## src/rtl/stopwatch_ctrl.sv

```systemverilog
// rtl/stopwatch_ctrl.sv - start/stop/lap/clear stopwatch controller with BCD MM:SS count
module stopwatch_ctrl #(
    parameter int TICK_DIV = 50000000,
    parameter int PW       = 26
) (
    input  logic       clk,
    input  logic       reset,
    input  logic       btn_start,
    input  logic       btn_lap,
    input  logic       btn_clear,
    output logic [3:0] min_t,
    output logic [3:0] min_o,
    output logic [3:0] sec_t,
    output logic [3:0] sec_o,
    output logic       running,
    output logic       lap_active,
    output logic       wrap
);

    typedef enum logic [1:0] {
        S_IDLE  = 2'd0,
        S_RUN   = 2'd1,
        S_PAUSE = 2'd2,
        S_LAP   = 2'd3
    } state_t;

    state_t        state, state_n;
    logic [PW-1:0] presc, presc_n;
    logic [15:0]   live, live_n, live_inc;
    logic [15:0]   snap, snap_n;
    logic [2:0]    btn_q;      // {clear, start, lap}
    logic [2:0]    press_q;
    logic          run_like, tick, wrap_n;
    logic          do_clear, do_start, do_lap;

    assign run_like = (state == S_RUN) || (state == S_LAP);
    assign tick     = run_like && (presc == PW'(TICK_DIV - 1));

    // Only the highest-priority registered press is acted on.
    assign do_clear = press_q[2];
    assign do_start = press_q[1] && !press_q[2];
    assign do_lap   = press_q[0] && !press_q[1] && !press_q[2];

    always_comb begin
        live_inc = live;
        if (live[3:0] == 4'd9) begin
            live_inc[3:0] = 4'd0;
            if (live[7:4] == 4'd5) begin
                live_inc[7:4] = 4'd0;
                if (live[11:8] == 4'd9) begin
                    live_inc[11:8]  = 4'd0;
                    live_inc[15:12] = (live[15:12] == 4'd5) ? 4'd0 : live[15:12] + 4'd1;
                end else begin
                    live_inc[11:8] = live[11:8] + 4'd1;
                end
            end else begin
                live_inc[7:4] = live[7:4] + 4'd1;
            end
        end else begin
            live_inc[3:0] = live[3:0] + 4'd1;
        end
    end

    always_comb begin
        state_n = state;
        snap_n  = snap;
        live_n  = tick ? live_inc : live;
        wrap_n  = tick && (live == 16'h5959);
        presc_n = presc;
        case (state)
            S_IDLE: begin
                presc_n = '0;
                if (do_start) state_n = S_RUN;
            end
            S_RUN: begin
                presc_n = tick ? '0 : presc + PW'(1);
                if (do_start) begin
                    state_n = S_PAUSE;
                end else if (do_lap) begin
                    state_n = S_LAP;
                    snap_n  = live;
                end
            end
            S_PAUSE: begin
                if (do_start) begin
                    state_n = S_RUN;
                end else if (do_clear) begin
                    state_n = S_IDLE;
                    live_n  = '0;
                    presc_n = '0;
                end
            end
            S_LAP: begin
                presc_n = tick ? '0 : presc + PW'(1);
                if (do_lap) state_n = S_RUN;
                else if (do_start) state_n = S_PAUSE;
            end
            default: begin
                state_n = S_IDLE;
                presc_n = '0;
            end
        endcase
    end

    always_ff @(posedge clk) begin
        if (reset) begin
            state      <= S_IDLE;
            presc      <= '0;
            live       <= '0;
            snap       <= '0;
            btn_q      <= '0;
            press_q    <= '0;
            min_t      <= '0;
            min_o      <= '0;
            sec_t      <= '0;
            sec_o      <= '0;
            running    <= 1'b0;
            lap_active <= 1'b0;
            wrap       <= 1'b0;
        end else begin
            btn_q   <= {btn_clear, btn_start, btn_lap};
            press_q <= {btn_clear, btn_start, btn_lap} & ~btn_q;
            state   <= state_n;
            presc   <= presc_n;
            live    <= live_n;
            snap    <= snap_n;
            // Outputs are derived from next-state values so they move with the state.
            {min_t, min_o, sec_t, sec_o} <= (state_n == S_LAP) ? snap_n : live_n;
            running    <= (state_n == S_RUN) || (state_n == S_LAP);
            lap_active <= (state_n == S_LAP);
            wrap       <= wrap_n;
        end
    end

endmodule

```

## config.mk

```make
export PLATFORM = ihp-sg13g2
export DESIGN_NAME = stopwatch_ctrl
export DESIGN_NICKNAME = d
export VERILOG_FILES = /design/src/rtl/stopwatch_ctrl.sv
export SDC_FILE = /design/constraint.sdc
export NUM_CORES = 1
export LEC_CHECK = 0
export BUFFER_PORTS_ARGS = -buffer_cell sg13g2_buf_4
export CAP_MARGIN = 25
export CORE_MARGIN = 25
export CORE_UTILIZATION = 56
export DETAILED_ROUTE_END_ITERATION = 10
export GPL_TIMING_DRIVEN = 0
export PLACE_DENSITY = 0.76
export REMOVE_ABC_BUFFERS = 1
export SLEW_MARGIN = 10
export SYNTH_ARGS = -nofsm -noshare
export SYNTH_HDL_FRONTEND = slang
export SYNTH_SLANG_ARGS = --single-unit
```

## constraint.sdc

```tcl
create_clock -name clk -period 1.35 [get_ports clk]
set_input_delay 0.27 -clock clk [delete_from_list [all_inputs] [get_ports clk]]
set_output_delay 0.27 -clock clk [all_outputs]
set_load 0.02 [all_outputs]
```

==> results.md, run 1 <==
| Item | Reported |
| --- | --- |
| FP Rows | 32 |
| Clk slew on worst S/H paths | 0.04 ns |
| Post-synthesis sequential area ratio | 48.1% |
| Area added between synthesis and finish | 24.3% |
| Non-filler instance count after layout | 693 |
| Global routing Metal2 resource utilization | 20.0% |
| Wire length of the first global-routing pass | 26.2 mm |
| Critical path depth | 9 |
| N_diodes | 0 |
| Number of flip-flops and latches in the synthesized netlist | 84 |
| Final number of max-transition violations | 0 |
| Placer's final routability congestion estimate | 0.464 |
| Pleak | 333 nW |
| Largest family of logic cells by synthesized area | simple AND/OR/NAND/NOR gates |
| Critical-path cell with the highest stage delay | dfrbpq_2 |
| Global-route Metal4 utilization | 0.567% |
| Initial Util | 57.5% |
| Setup-violating endpoint count in the final report | 34 |
| Maximum number of pins on one net before global-route repair | 17 |
| Clock root buffer | buf_4 |
| Overall overflow remaining after global route | 0 |
| Peak supply drop | 5.94 mV |
| Worst slew pin tran | 0.305 ns |
| Most used cells in the layout excluding fill and tap cells | tiehi, dfrbpq_1, buf_1, nand2_1, nor2_1 |
| Routed wire length | 16.7 mm |
| I/O Pins | 24 |
| Ratio of cells with drive above 1 in the final layout | 18.9% |
| Crit path launch | presc[3] |
| Longest individual stage delay on the worst path | 0.19 ns |
| Outcome | finished, violations left |
| Via count of the first global-routing pass | 4,000 |
| Number of violations reported at the end of detailed-routing iteration 0 | 261 |
| Final net count | 688 |
| Biggest area contributors in the synthesized netlist | dfrbpq_1, mux2_1, nand2_1 |
| Mapped Cells | 511 |
| Top Family by Delay on Critical Path | simple AND/OR/NAND/NOR gates |
| Number of routed nets with antenna violations | 0 |
| Unrepaired setup endpoints after global routing | true |
| Finished layout cell area | 10,600 µm² |
| Path depth of the worst reg2reg path | 9 |
| Number of vias in the routed layout | 4,189 |
| Count of TritonRoute iterations in the first routing pass | 4 |
| Metal3 demand-to-capacity share in global routing | 10.2% |
| Total number of yosys warnings | 1 |
| Highest achievable clock rate | 695 MHz |
| TritonCTS buffer count | 17 |
| Port Buffers | 23 |
| Violations in the final reports | fanout limit, setup timing |
| Per-cell routed wire length | 24.0 µm |
| Power density of the placed cells | 487 nW/µm² |
| Number of maximum-capacitance constraint violations | 0 |
| Maximum fanout count along the critical path | 3 |
| Data required, critical path | 1.55 ns |
| Residual DRC count | 0 |
| Area share of xor/xnor cells in the synthesized design | 4.59% |
| Hold_buf cts | 0 |
| Height of the chip | 174 µm |
| Flip-flop cell with the highest count after synthesis | dfrbpq_1 |
| Clock latency on the worst-skew pair | 0.34 ns |
| Start point of the worst min-delay path | btn_clear |
| Initial antenna violation count | 0 |
| Minimum clock period | 1.44 ns |
| Multiplexer share of the synthesized area | 3.61% |
| Final-report hold violation count | 0 |
| Cells along the critical path | and4_1 > nand4_1 > buf_2 > buf_8 > or3_2 > buf_8 > buf_8 > o21ai_1 > nand3_1 |
| Class of the most critical hold timing path | in2reg |
| Clock buffer depth | 2 |
| Launching point of the worst reg2reg path | presc[3] |
| Total die area | 30,100 µm² |
| Layer carrying the most global-route usage | Metal2 |
| Kind of critical path | reg2reg |
| Post-DP Area | 9200 µm² |
| Area of the mapped netlist | 8550 µm² |
| Setup crit end kind | register |
| Crit path buffers/inverters | 4 |
| Average cell area after synthesis | 16.7 µm² |
| CTS H-tree lvls | 4 |
| Horizontal die dimension | 174 µm |
| CTS tree | built |
| Overall track demand over capacity in global routing | 7.39% |
| Synthesized-area fraction occupied by ao, oa, aoi and oai cells | 8.57% |
| Final worst hold slack | 0.0886 ns |
| Arr. time, crit path | 1.64 ns |
| Period Utilization, post-route | 107% |
| Setup_tns | -1.18 ns |
| Pins over their fanout limit | 1 |
| Proportion of netlist area held by the largest area contributor | 48.1% |
| Critical path's most frequent cell | buf_8 |
| Total design power | 5.17 mW |
| CTS Sinks | 84 |
| Post-placement cell count | 609 |
| Placeable core area | 14,900 µm² |
| Final worst slack | -0.0891 ns |
| Internal reg-to-reg setup slack | -0.09 ns |
| Most area-hungry cell type in the Yosys netlist | dfrbpq_1 |
| Startpoint types | register |
| Well Taps | 0 |
| Critical Path End | min_o[1] |
| Drt via density | 6.04 |
| R2r endpoint | min_o[1] |
| Share of synthesized cell area in and, or, nand and nor gates | 27.6% |
| Most common cell after layout, fill and taps aside | tiehi |
| HPWL after detailed placement | 11.4 mm |
| Number of unique standard cell types used by synthesis | 35 |
| Worst slew slack as a fraction of its limit | 87.8% |
| Setup skew after layout | 0.00347 ns |
report_power, final:
part / switching, mW / total (mW) / internal, mW
Sequential: 0.00663 / 3.39 / 3.38
Clock: 0.664 / 1.59 / 0.921
Combinational: 0.127 / 0.200 / 0.0724
Total: 0.798 / 5.17 / 4.38
cell families after synthesis:
| family | count (synthesis) |
|---|---|
| buffers and inverters | 60 |
| AOI/OAI and AO/OA | 72 |
| and+or+nand+nor | 250 |
| DFF | 84 |
| other | 1 |
| muxes | 17 |
| xor gates and xnor gates | 27 |
how the worst min path moves through the flow:
stage	endpoint	slack [ns]	cells after the start
after floorplan	press_q[0]	0.21	1
after global placement	press_q[0]	0.22	1
after detailed placement	press_q[0]	0.22	1
after CTS	btn_q[2]	0.08	2
after global routing	btn_q[1]	0.06	2
final	btn_q[2]	0.09	2
layout make-up:
class	instances	area, µm²
Clock buffer	17	392
Multi-Input combinational cell	366	3990
Clock inverter	12	65.3
Inverter	15	81.6
Sequential cell	84	4140
Timing Repair Buffer	115	1350
Tie cell	84	610
Fill cell	655	4240
Yosys cell counts, types with 15 or more instances:
cell type  number
and2_1         25
a21oi_1        24
dfrbpq_1       84
nand2_1        41
nor2b_1        19
nor4_1         20
xnor2_1        17
o21ai_1        27
nor3_1         20
mux2_1         17
nand3_1        30
inv_1          15
nand4_1        18
nor2_1         33
flip-flops by register name (all words and copies together), names as in the netlist, 3 cells and up:
signal / cells
press_q: 3
sec_o: 4
min_o: 4
snap: 16
btn_q: 3
sec_t: 4
presc: 26
min_t: 4
live: 16
timing repair:
action / 4_1_cts / 5_1_grt
resized for setup: 77 / 25
cloned: 0 / 0
setup endpoints to repair: 69 / 54
pin swaps: 39 / 33
setup buffers: 41 / 21
metal layers:
| layer | routed length [µm] | vias to the layer above |
|---|---|---|
| Metal1 | - | 2116 |
| Metal3 | 6270 | 199 |
| Metal5 | 24 | - |
| Metal4 | 1290 | 6 |
| Metal2 | 9080 | 1868 |
worst register-to-register path: stages, from the launching register on:
cell	delay [ns]
dfrbpq_2	0.19
and4_1	0.19
nand4_1	0.11
buf_2	0.12
buf_8	0.08
or3_2	0.19
buf_8	0.10
buf_8	0.07
o21ai_1	0.10
nand3_1	0.14
through the flow:
stage	util [%]	setup slack (ns)
after floorplan	-	-0.707
after global placement	60.1	-1.38
after detailed placement	61.9	-1.08
after CTS	69.5	-0.0885
after global routing	71.5	-0.194
final	71.5	-0.0891
(Power assumes the default switching activity.)
==> run 2, diff against run 1 <==
==> constraint.sdc (replaced) <==
create_clock -name clk -period 1.9 [get_ports clk]
set_input_delay 0.38 -clock clk [delete_from_list [all_inputs] [get_ports clk]]
set_output_delay 0.38 -clock clk [all_outputs]
set_load 0.02 [all_outputs]
==> run 2 against run 1 <==
  * The run ends with fanout limit unresolved
  * Global-route usage shrank 0.45 points
  * Setup slack gained 0.21 ns
  * First-iteration DRC count grew 0.38%
  * Non-clock buffer count shrank 47
  * Clock power shrank 29%
  * Cell count shrank 6.8%
  * Via count shrank 6.3%
  * Final area shrank 8.2%
  * Routed wire length shrank 8.4%
  * Flip-flop and latch count is the same
  * Critical path type unchanged
  * Critical endpoint is now wrap
  * Largest cell class unchanged
==> results.md, run 2 (same netlist as run 1, synthesis figures left out) <==
| Item | Reported | vs previous |
| --- | --- | --- |
| Period Utilization, post-route | 93.7% | -13 points |
| Class of the most critical hold timing path | in2reg |  |
| Arr. time, crit path | 1.97 ns | +0.33 ns |
| Final net count | 641 | -6.8% |
| CTS Sinks | 84 | unchanged |
| Setup skew after layout | 0.00926 ns | +0.00579 ns |
| Overall overflow remaining after global route | 0 | unchanged |
| Layout filler cell count | 756 | +15% |
| Clock root buffer | buf_4 |  |
| Per-cell routed wire length | 23.6 µm | -1.8% |
| Number of violations reported at the end of detailed-routing iteration 0 | 262 | +0.38% |
| Setup crit end kind | register |  |
| Clk slew on worst S/H paths | 0.04 ns | about the same |
| Pleak | 363 nW | +9.0% |
| Critical path's most frequent cell | buf_1 |  |
| Minimum clock period | 1.78 ns | +0.341 ns |
| Global routing Metal2 resource utilization | 18.5% | -1.4 points |
| Setup-violating endpoint count in the final report | 0 | -100% |
| Number of routed nets with antenna violations | 0 | unchanged |
| Final-report hold violation count | 0 | unchanged |
| Outcome | finished, violations left |  |
| Critical-path cell with the highest stage delay | nor4_2 |  |
| Finished layout cell area | 9760 µm² | -8.2% |
| Well Taps | 0 | unchanged |
| Longest individual stage delay on the worst path | 0.23 ns | +0.04 ns |
| Overall track demand over capacity in global routing | 6.95% | -0.45 points |
| I/O Pins | 24 | unchanged |
| Placeable core area | 14,900 µm² | unchanged |
| N_diodes | 0 | unchanged |
| Setup_tns | 0 ns | +1.18 ns |
| Maximum number of pins on one net before global-route repair | 17 | unchanged |
| Crit path launch | running |  |
| Port Buffers | 23 | unchanged |
| Clock buffer depth | 2 | unchanged |
| Path depth of the worst reg2reg path | 11 | +2 |
| CTS tree | built |  |
| Register bank with the most flops | presc |  |
| Worst slew slack as a fraction of its limit | 85.1% | -2.8 points |
| Violations in the final reports | fanout limit |  |
| CTS H-tree lvls | 4 | unchanged |
| Drt via density | 6.08 | +0.57% |
| Hold_buf cts | 0 | unchanged |
| Ratio of cells with drive above 1 in the final layout | 9.91% | -9.0 points |
| Number of vias in the routed layout | 3,927 | -6.3% |
| Residual DRC count | 0 | unchanged |
| Total die area | 30,100 µm² | unchanged |
| Clock latency on the worst-skew pair | 0.34 ns | about the same |
| Launching point of the worst reg2reg path | running |  |
| Cells along the critical path | buf_4 > buf_4 > nor2b_1 > nand4_1 > buf_2 > buf_1 > buf_1 > buf_1 > nor4_2 > nand4_1 > nor4_1 |  |
| Initial antenna violation count | 0 | unchanged |
| Power density of the placed cells | 374 nW/µm² | -23% |
| Final number of max-transition violations | 0 | unchanged |
| Flip-flop count of the largest register after layout | 26 | unchanged |
| R2r endpoint | wrap |  |
| Wire length of the first global-routing pass | 24.6 mm | -6.1% |
| Placer's final routability congestion estimate | 0.464 | unchanged |
| Layer carrying the most global-route usage | Metal2 |  |
| Height of the chip | 174 µm | unchanged |
| Crit path buffers/inverters | 6 | +2 |
| Maximum fanout count along the critical path | 8 | +5 |
| Post-DP Area | 9200 µm² | unchanged |
| Kind of critical path | reg2reg |  |
| Critical path depth | 11 | +2 |
| Internal reg-to-reg setup slack | 0.12 ns | +0.21 ns |
| Largest registers in the final layout | presc: 26 flops, live: 16 flops, snap: 16 flops |  |
| Pins over their fanout limit | 1 | unchanged |
| TritonCTS buffer count | 17 | unchanged |
| Highest achievable clock rate | 562 MHz | -19% |
| Startpoint types | register |  |
| Most used cells in the layout excluding fill and tap cells | dfrbpq_1, tiehi, nand2_1, buf_1, nor2_1 |  |
| Horizontal die dimension | 174 µm | unchanged |
| Routed wire length | 15.3 mm | -8.4% |
| Unrepaired setup endpoints after global routing | true |  |
| Worst slew pin tran | 0.374 ns | +0.0694 ns |
| HPWL after detailed placement | 11.4 mm | unchanged |
| Via count of the first global-routing pass | 3,846 | -3.9% |
| Initial Util | 57.5% | unchanged |
| Global-route Metal4 utilization | 0.466% | -0.10 points |
| Data required, critical path | 2.09 ns | +0.54 ns |
| Count of TritonRoute iterations in the first routing pass | 4 | unchanged |
| Area added between synthesis and finish | 14.1% |  |
| Peak supply drop | 5.06 mV | -15% |
| Number of maximum-capacitance constraint violations | 0 | unchanged |
| Metal3 demand-to-capacity share in global routing | 9.81% | -0.39 points |
| Total design power | 3.65 mW | -30% |
| FP Rows | 32 | unchanged |
| Critical Path End | wrap |  |
| Top Family by Delay on Critical Path | simple AND/OR/NAND/NOR gates |  |
-- run 2: cell count changes in the layout (fill, tap and decap cells not counted), sizes merged --
| cell | delta |
|---|---|
| buf | -47 |
-- run 2: cell type report --
class	count	area, µm²	area share [%]
flip-flops and latches	84	4120	42.2
repair buffers	68	695	7.12
multi-input cells	366	3800	38.9
clock buffers	17	392	4.02
tie cells	84	610	6.25
inverters	15	81.6	0.837
clock inverters	12	65.3	0.670
-- run 2: worst min path at each step --
stage          slack, ns      start  cells after the start         end
2_1_floorplan       0.21   btn_q[0]                      1  press_q[0]
3_5_place_dp        0.22   btn_q[0]                      1  press_q[0]
6_report            0.20  btn_start                      2    btn_q[1]
4_1_cts             0.19  btn_clear                      2    btn_q[2]
5_1_grt             0.17  btn_start                      2    btn_q[1]
3_3_place_gp        0.22   btn_q[0]                      1  press_q[0]
-- run 2: metal layers --
layer | vias up | wire (µm)
Metal5 | - | 17
Metal4 | 2 | 1100
Metal3 | 180 | 5940
Metal2 | 1723 | 8190
Metal1 | 2022 | -
-- run 2: where the power goes --
| part | switching (mW) | total, mW | internal (mW) |
|---|---|---|---|
| Combinational | 0.0821 | 0.116 | 0.0337 |
| Clock | 0.471 | 1.13 | 0.654 |
| Sequential | 0.00468 | 2.41 | 2.40 |
-- run 2: per-stage QoR --
stage,hold WS (ns),utilization (%),setup WS (ns),std cells
CTS,0.186,65.5,0.0212,646
global placement,0.218,60.1,-0.833,572
finish,0.200,65.6,0.120,646
floorplan,0.214,-,-0.157,549
detailed placement,0.218,61.9,-0.533,609
global route,0.172,65.6,-0.0359,646
-- run 2: repair_timing --
item | 4_1_cts | 5_1_grt
resized for setup | 8 | 5
cloned | 0 | 0
pin swaps | 2 | 2
setup buffers | 8 | 1
endpoints found under the setup margin | 41 | 17
==> run 3, diff against run 2 <==
--- a/config.mk
+++ b/config.mk
@@ -5,13 +5,14 @@
 export SDC_FILE = /design/constraint.sdc
 export NUM_CORES = 1
 export LEC_CHECK = 0
+export ABC_AREA = 1
 export BUFFER_PORTS_ARGS = -buffer_cell sg13g2_buf_4
 export CAP_MARGIN = 25
 export CORE_MARGIN = 25
 export CORE_UTILIZATION = 56
 export DETAILED_ROUTE_END_ITERATION = 10
 export GPL_TIMING_DRIVEN = 0
-export PLACE_DENSITY = 0.76
+export PLACE_DENSITY = 0.77
 export REMOVE_ABC_BUFFERS = 1
 export SLEW_MARGIN = 10
 export SYNTH_ARGS = -nofsm -noshare
==> run 3 against run 2 <==
  * Setup slack better by 0.031 ns
  * The run still ends with fanout limit unresolved
  * Total power is 0.77% lower
  * Largest power group unchanged
  * Sequential share of layout area up 4.7 points
  * Utilization is 5.1 points higher
  * Cell count shrank 5.6%
  * Clock skew fell by 0.0051 ns
  * Critical path type unchanged
  * Final area shrank 10%
  * Combinational power decreased by 24%
==> results.md, run 3 <==
| Item | Reported | vs previous |
| --- | --- | --- |
| Class of the most critical hold timing path | in2reg |  |
| CTS Sinks | 84 | unchanged |
| Largest registers in the final layout | presc: 26 flops, live: 16 flops, snap: 16 flops |  |
| Maximum fanout count along the critical path | 5 | -3 |
| Routed wire length | 11.9 mm | -22% |
| Clock latency on the worst-skew pair | 0.33 ns | about the same |
| Worst slew pin tran | 0.255 ns | -0.119 ns |
| Port Buffers | 23 | unchanged |
| Average cell area after synthesis | 15.7 µm² | -6.0% |
| Overall overflow remaining after global route | 0 | unchanged |
| Placeable core area | 12,400 µm² | -16% |
| Placer's final routability congestion estimate | 0.481 | +3.8% |
| Most area-hungry cell type in the Yosys netlist | dfrbpq_1 |  |
| Number of maximum-capacitance constraint violations | 0 | unchanged |
| Internal reg-to-reg setup slack | 0.15 ns | +0.03 ns |
| Number of unique standard cell types used by synthesis | 32 | -8.6% |
| R2r endpoint | min_o[1] |  |
| Data required, critical path | 2.11 ns | +0.02 ns |
| TritonCTS buffer count | 17 | unchanged |
| Non-filler instance count after layout | 610 | -5.6% |
| Most common cell after layout, fill and taps aside | nor2_1 |  |
| Total number of yosys warnings | 1 | unchanged |
| Worst slew slack as a fraction of its limit | 89.8% | +4.7 points |
| Setup-violating endpoint count in the final report | 0 | unchanged |
| Pleak | 267 nW | -26% |
| Clock buffer depth | 2 | unchanged |
| Hold_buf cts | 0 | unchanged |
| Number of vias in the routed layout | 3,225 | -18% |
| Maximum number of pins on one net before global-route repair | 17 | unchanged |
| Kind of critical path | reg2reg |  |
| Arr. time, crit path | 1.96 ns | about the same |
| Register bank with the most flops | presc |  |
| Initial antenna violation count | 0 | unchanged |
| Highest achievable clock rate | 572 MHz | +1.8% |
| Clock root buffer | buf_4 |  |
| Setup_tns | 0 ns | unchanged |
| Overall track demand over capacity in global routing | 6.59% | -0.36 points |
| Final-report hold violation count | 0 | unchanged |
| Mapped Cells | 463 | -9.4% |
| Wire length of the first global-routing pass | 20.1 mm | -18% |
| CTS H-tree lvls | 4 | unchanged |
| Ratio of cells with drive above 1 in the final layout | 12.6% | +2.7 points |
| Power Internal | 3.09 mW | -0.15% |
| Launching point of the worst reg2reg path | presc[4] |  |
| Area share of xor/xnor cells in the synthesized design | 0.798% | -3.8 points |
| Area of the mapped netlist | 7280 µm² | -15% |
| Drt via density | 5.29 | -13% |
| Violations in the final reports | fanout limit |  |
| Total die area | 26,900 µm² | -11% |
| Number of flip-flops and latches in the synthesized netlist | 84 | unchanged |
| Count of TritonRoute iterations in the first routing pass | 4 | unchanged |
| Sw power | 0.534 mW | -4.2% |
| N_diodes | 0 | unchanged |
| Residual DRC count | 0 | unchanged |
| Peak supply drop | 6.24 mV | +23% |
| Period Utilization, post-route | 92.0% | -1.7 points |
| Final number of max-transition violations | 0 | unchanged |
| Largest family of logic cells by synthesized area | simple AND/OR/NAND/NOR gates |  |
| Area added between synthesis and finish | 20.7% |  |
| Startpoint types | register |  |
| Proportion of power drawn by combinational gates | 2.4% | -0.8 points |
| Post-DP Area | 8240 µm² | -10% |
| Setup skew after layout | 0.00415 ns | -0.00511 ns |
| Well Taps | 0 | unchanged |
| Per-cell routed wire length | 19.5 µm | -18% |
| Setup crit end kind | register |  |
| CTS tree | built |  |
| Number of violations reported at the end of detailed-routing iteration 0 | 169 | -35% |
| Flip-flop count of the largest register after layout | 26 | unchanged |
| Clk slew on worst S/H paths | 0.03 ns | about the same |
| FP Rows | 29 | -9.4% |
| Most used cells in the layout excluding fill and tap cells | nor2_1, tiehi, dfrbpq_1, inv_1, nand2_1 |  |
| Proportion of netlist area held by the largest area contributor | 56.5% | +8.4 points |
| Synthesized-area fraction occupied by ao, oa, aoi and oai cells | 8.47% | -0.099 points |
| Minimum clock period | 1.75 ns | -0.0315 ns |
| Critical Path End | min_o[1] |  |
| I/O Pins | 24 | unchanged |
| Biggest area contributors in the synthesized netlist | dfrbpq_1, nor2_1, inv_1 |  |
| Flip-flop cell with the highest count after synthesis | dfrbpq_1 |  |
| Horizontal die dimension | 164 µm | -5.5% |
| Height of the chip | 164 µm | -5.5% |
| Post-placement cell count | 574 | -5.7% |
| HPWL after detailed placement | 9.17 mm | -19% |
| Finished layout cell area | 8780 µm² | -10% |
| Power density of the placed cells | 412 nW/µm² | +10% |
| Cell types with the highest counts after synthesis | nor2_1, dfrbpq_1, inv_1, nand2_1, a21oi_1 |  |
| Via count of the first global-routing pass | 3,379 | -12% |
| Number of routed nets with antenna violations | 0 | unchanged |
| Path depth of the worst reg2reg path | 12 | +1 |
| Crit path launch | presc[4] |  |
| Post-synthesis sequential area ratio | 56.5% | +8.4 points |
| Clock power frac | 30.9% | about the same |
| Switching power share of the total | 14.8% | -0.53 points |
| Initial Util | 58.6% | +1.1 points |
| Final net count | 605 | -5.6% |
| Share of synthesized cell area in and, or, nand and nor gates | 26.8% | -0.75 points |
| Multiplexer share of the synthesized area | 0.499% | -3.1 points |
| Seq pwr share | 66.6% | +0.6 points |
| Outcome | finished, violations left |  |
| Pins over their fanout limit | 1 | unchanged |
| Most common cell in the synthesized netlist | nor2_1 |  |
-- run 3: cell types whose count changed after synthesis, sizes merged, moves of 10 or more --
cell | before | now
xor2 | 10 | 0
o21ai | 27 | 11
mux2 | 17 | 2
and3 | 10 | 0
nor4 | 23 | 3
inv | 15 | 69
buf | 45 | 11
nor3 | 20 | 35
and2 | 25 | 7
xnor2 | 17 | 4
nor2b | 21 | 5
nand3 | 30 | 15
nor2 | 35 | 100
-- run 3: worst min-delay path by stage --
| stage | to | cells after the start | startpoint |
|---|---|---|---|
| finish | btn_q[2] | 3 | btn_clear |
| global route | btn_q[0] | 3 | btn_lap |
| CTS | btn_q[2] | 3 | btn_clear |
| detailed placement | press_q[1] | 1 | btn_q[1] |
| global placement | press_q[1] | 1 | btn_q[1] |
| floorplan | press_q[0] | 1 | btn_q[0] |
-- run 3: repair_timing --
| action | 4_1_cts | 5_1_grt |
|---|---|---|
| setup buffers | 0 | 7 |
| resized for setup | 3 | 5 |
| pin swaps | 0 | 2 |
| endpoints found under the setup margin | 8 | 21 |
-- run 3: area by class of cell --
cell class                 count  area [µm²]
multi-input combinational    298        2690
sequential                    84        4120
inverter                      69         405
timing repair buffer          46         504
clock inverter                12        65.3
tie                           84         610
clock buffer                  17         392
fill                         605        3640
-- run 3: logic make-up after synthesis --
| family | count (synthesis) |
|---|---|
| AND/OR/NAND/NOR | 230 |
| flip-flops | 84 |
| buffers and inverters | 80 |
| AO/OA/AOI/OAI | 62 |
| XOR/XNOR | 4 |
| multiplexers | 2 |
| other | 1 |
-- run 3: per-stage QoR --
| stage | power, mW | hold slack [ns] | utilization (%) | worst slack (ns) |
|---|---|---|---|---|
| global route | 3.73 | 0.187 | 70.7 | -0.0269 |
| CTS | 3.64 | 0.193 | 70.1 | 0.0324 |
| detailed placement | 2.52 | 0.230 | 66.4 | -0.151 |
| floorplan | 2.49 | 0.221 | - | 0.00653 |
| finish | 3.62 | 0.206 | 70.7 | 0.152 |
| global placement | 2.51 | 0.226 | 65.4 | -0.805 |
-- run 3: worst max-delay path: stages, from the launching register on --
cell and delay (ns):
dfrbpq_1 0.24, inv_8 0.04, nor2_2 0.06, nand2_2 0.12, nor2_2 0.11, nand4_1 0.22, nor3_2 0.16, nand4_1 0.18
buf_1 0.13, buf_1 0.08, xnor2_1 0.09, nand2b_1 0.10, a21oi_1 0.08
-- run 3: power groups by stage --
stage,Sequential (mW),Combinational (mW),Clock [mW]
2_1_floorplan,2.44,0.0470,0
3_3_place_gp,2.44,0.0768,0
3_5_place_dp,2.44,0.0837,0
4_1_cts,2.41,0.0849,1.14
5_1_grt,2.41,0.101,1.22
6_report,2.41,0.0878,1.12
-- run 3: metal layers --
metal	part of all wire (%)	track usage [%]	wire, µm
Metal2	53	16.9	6270
Metal3	43	10.1	5140
Metal4	3.9	0.102	459
Metal5	0	0	0
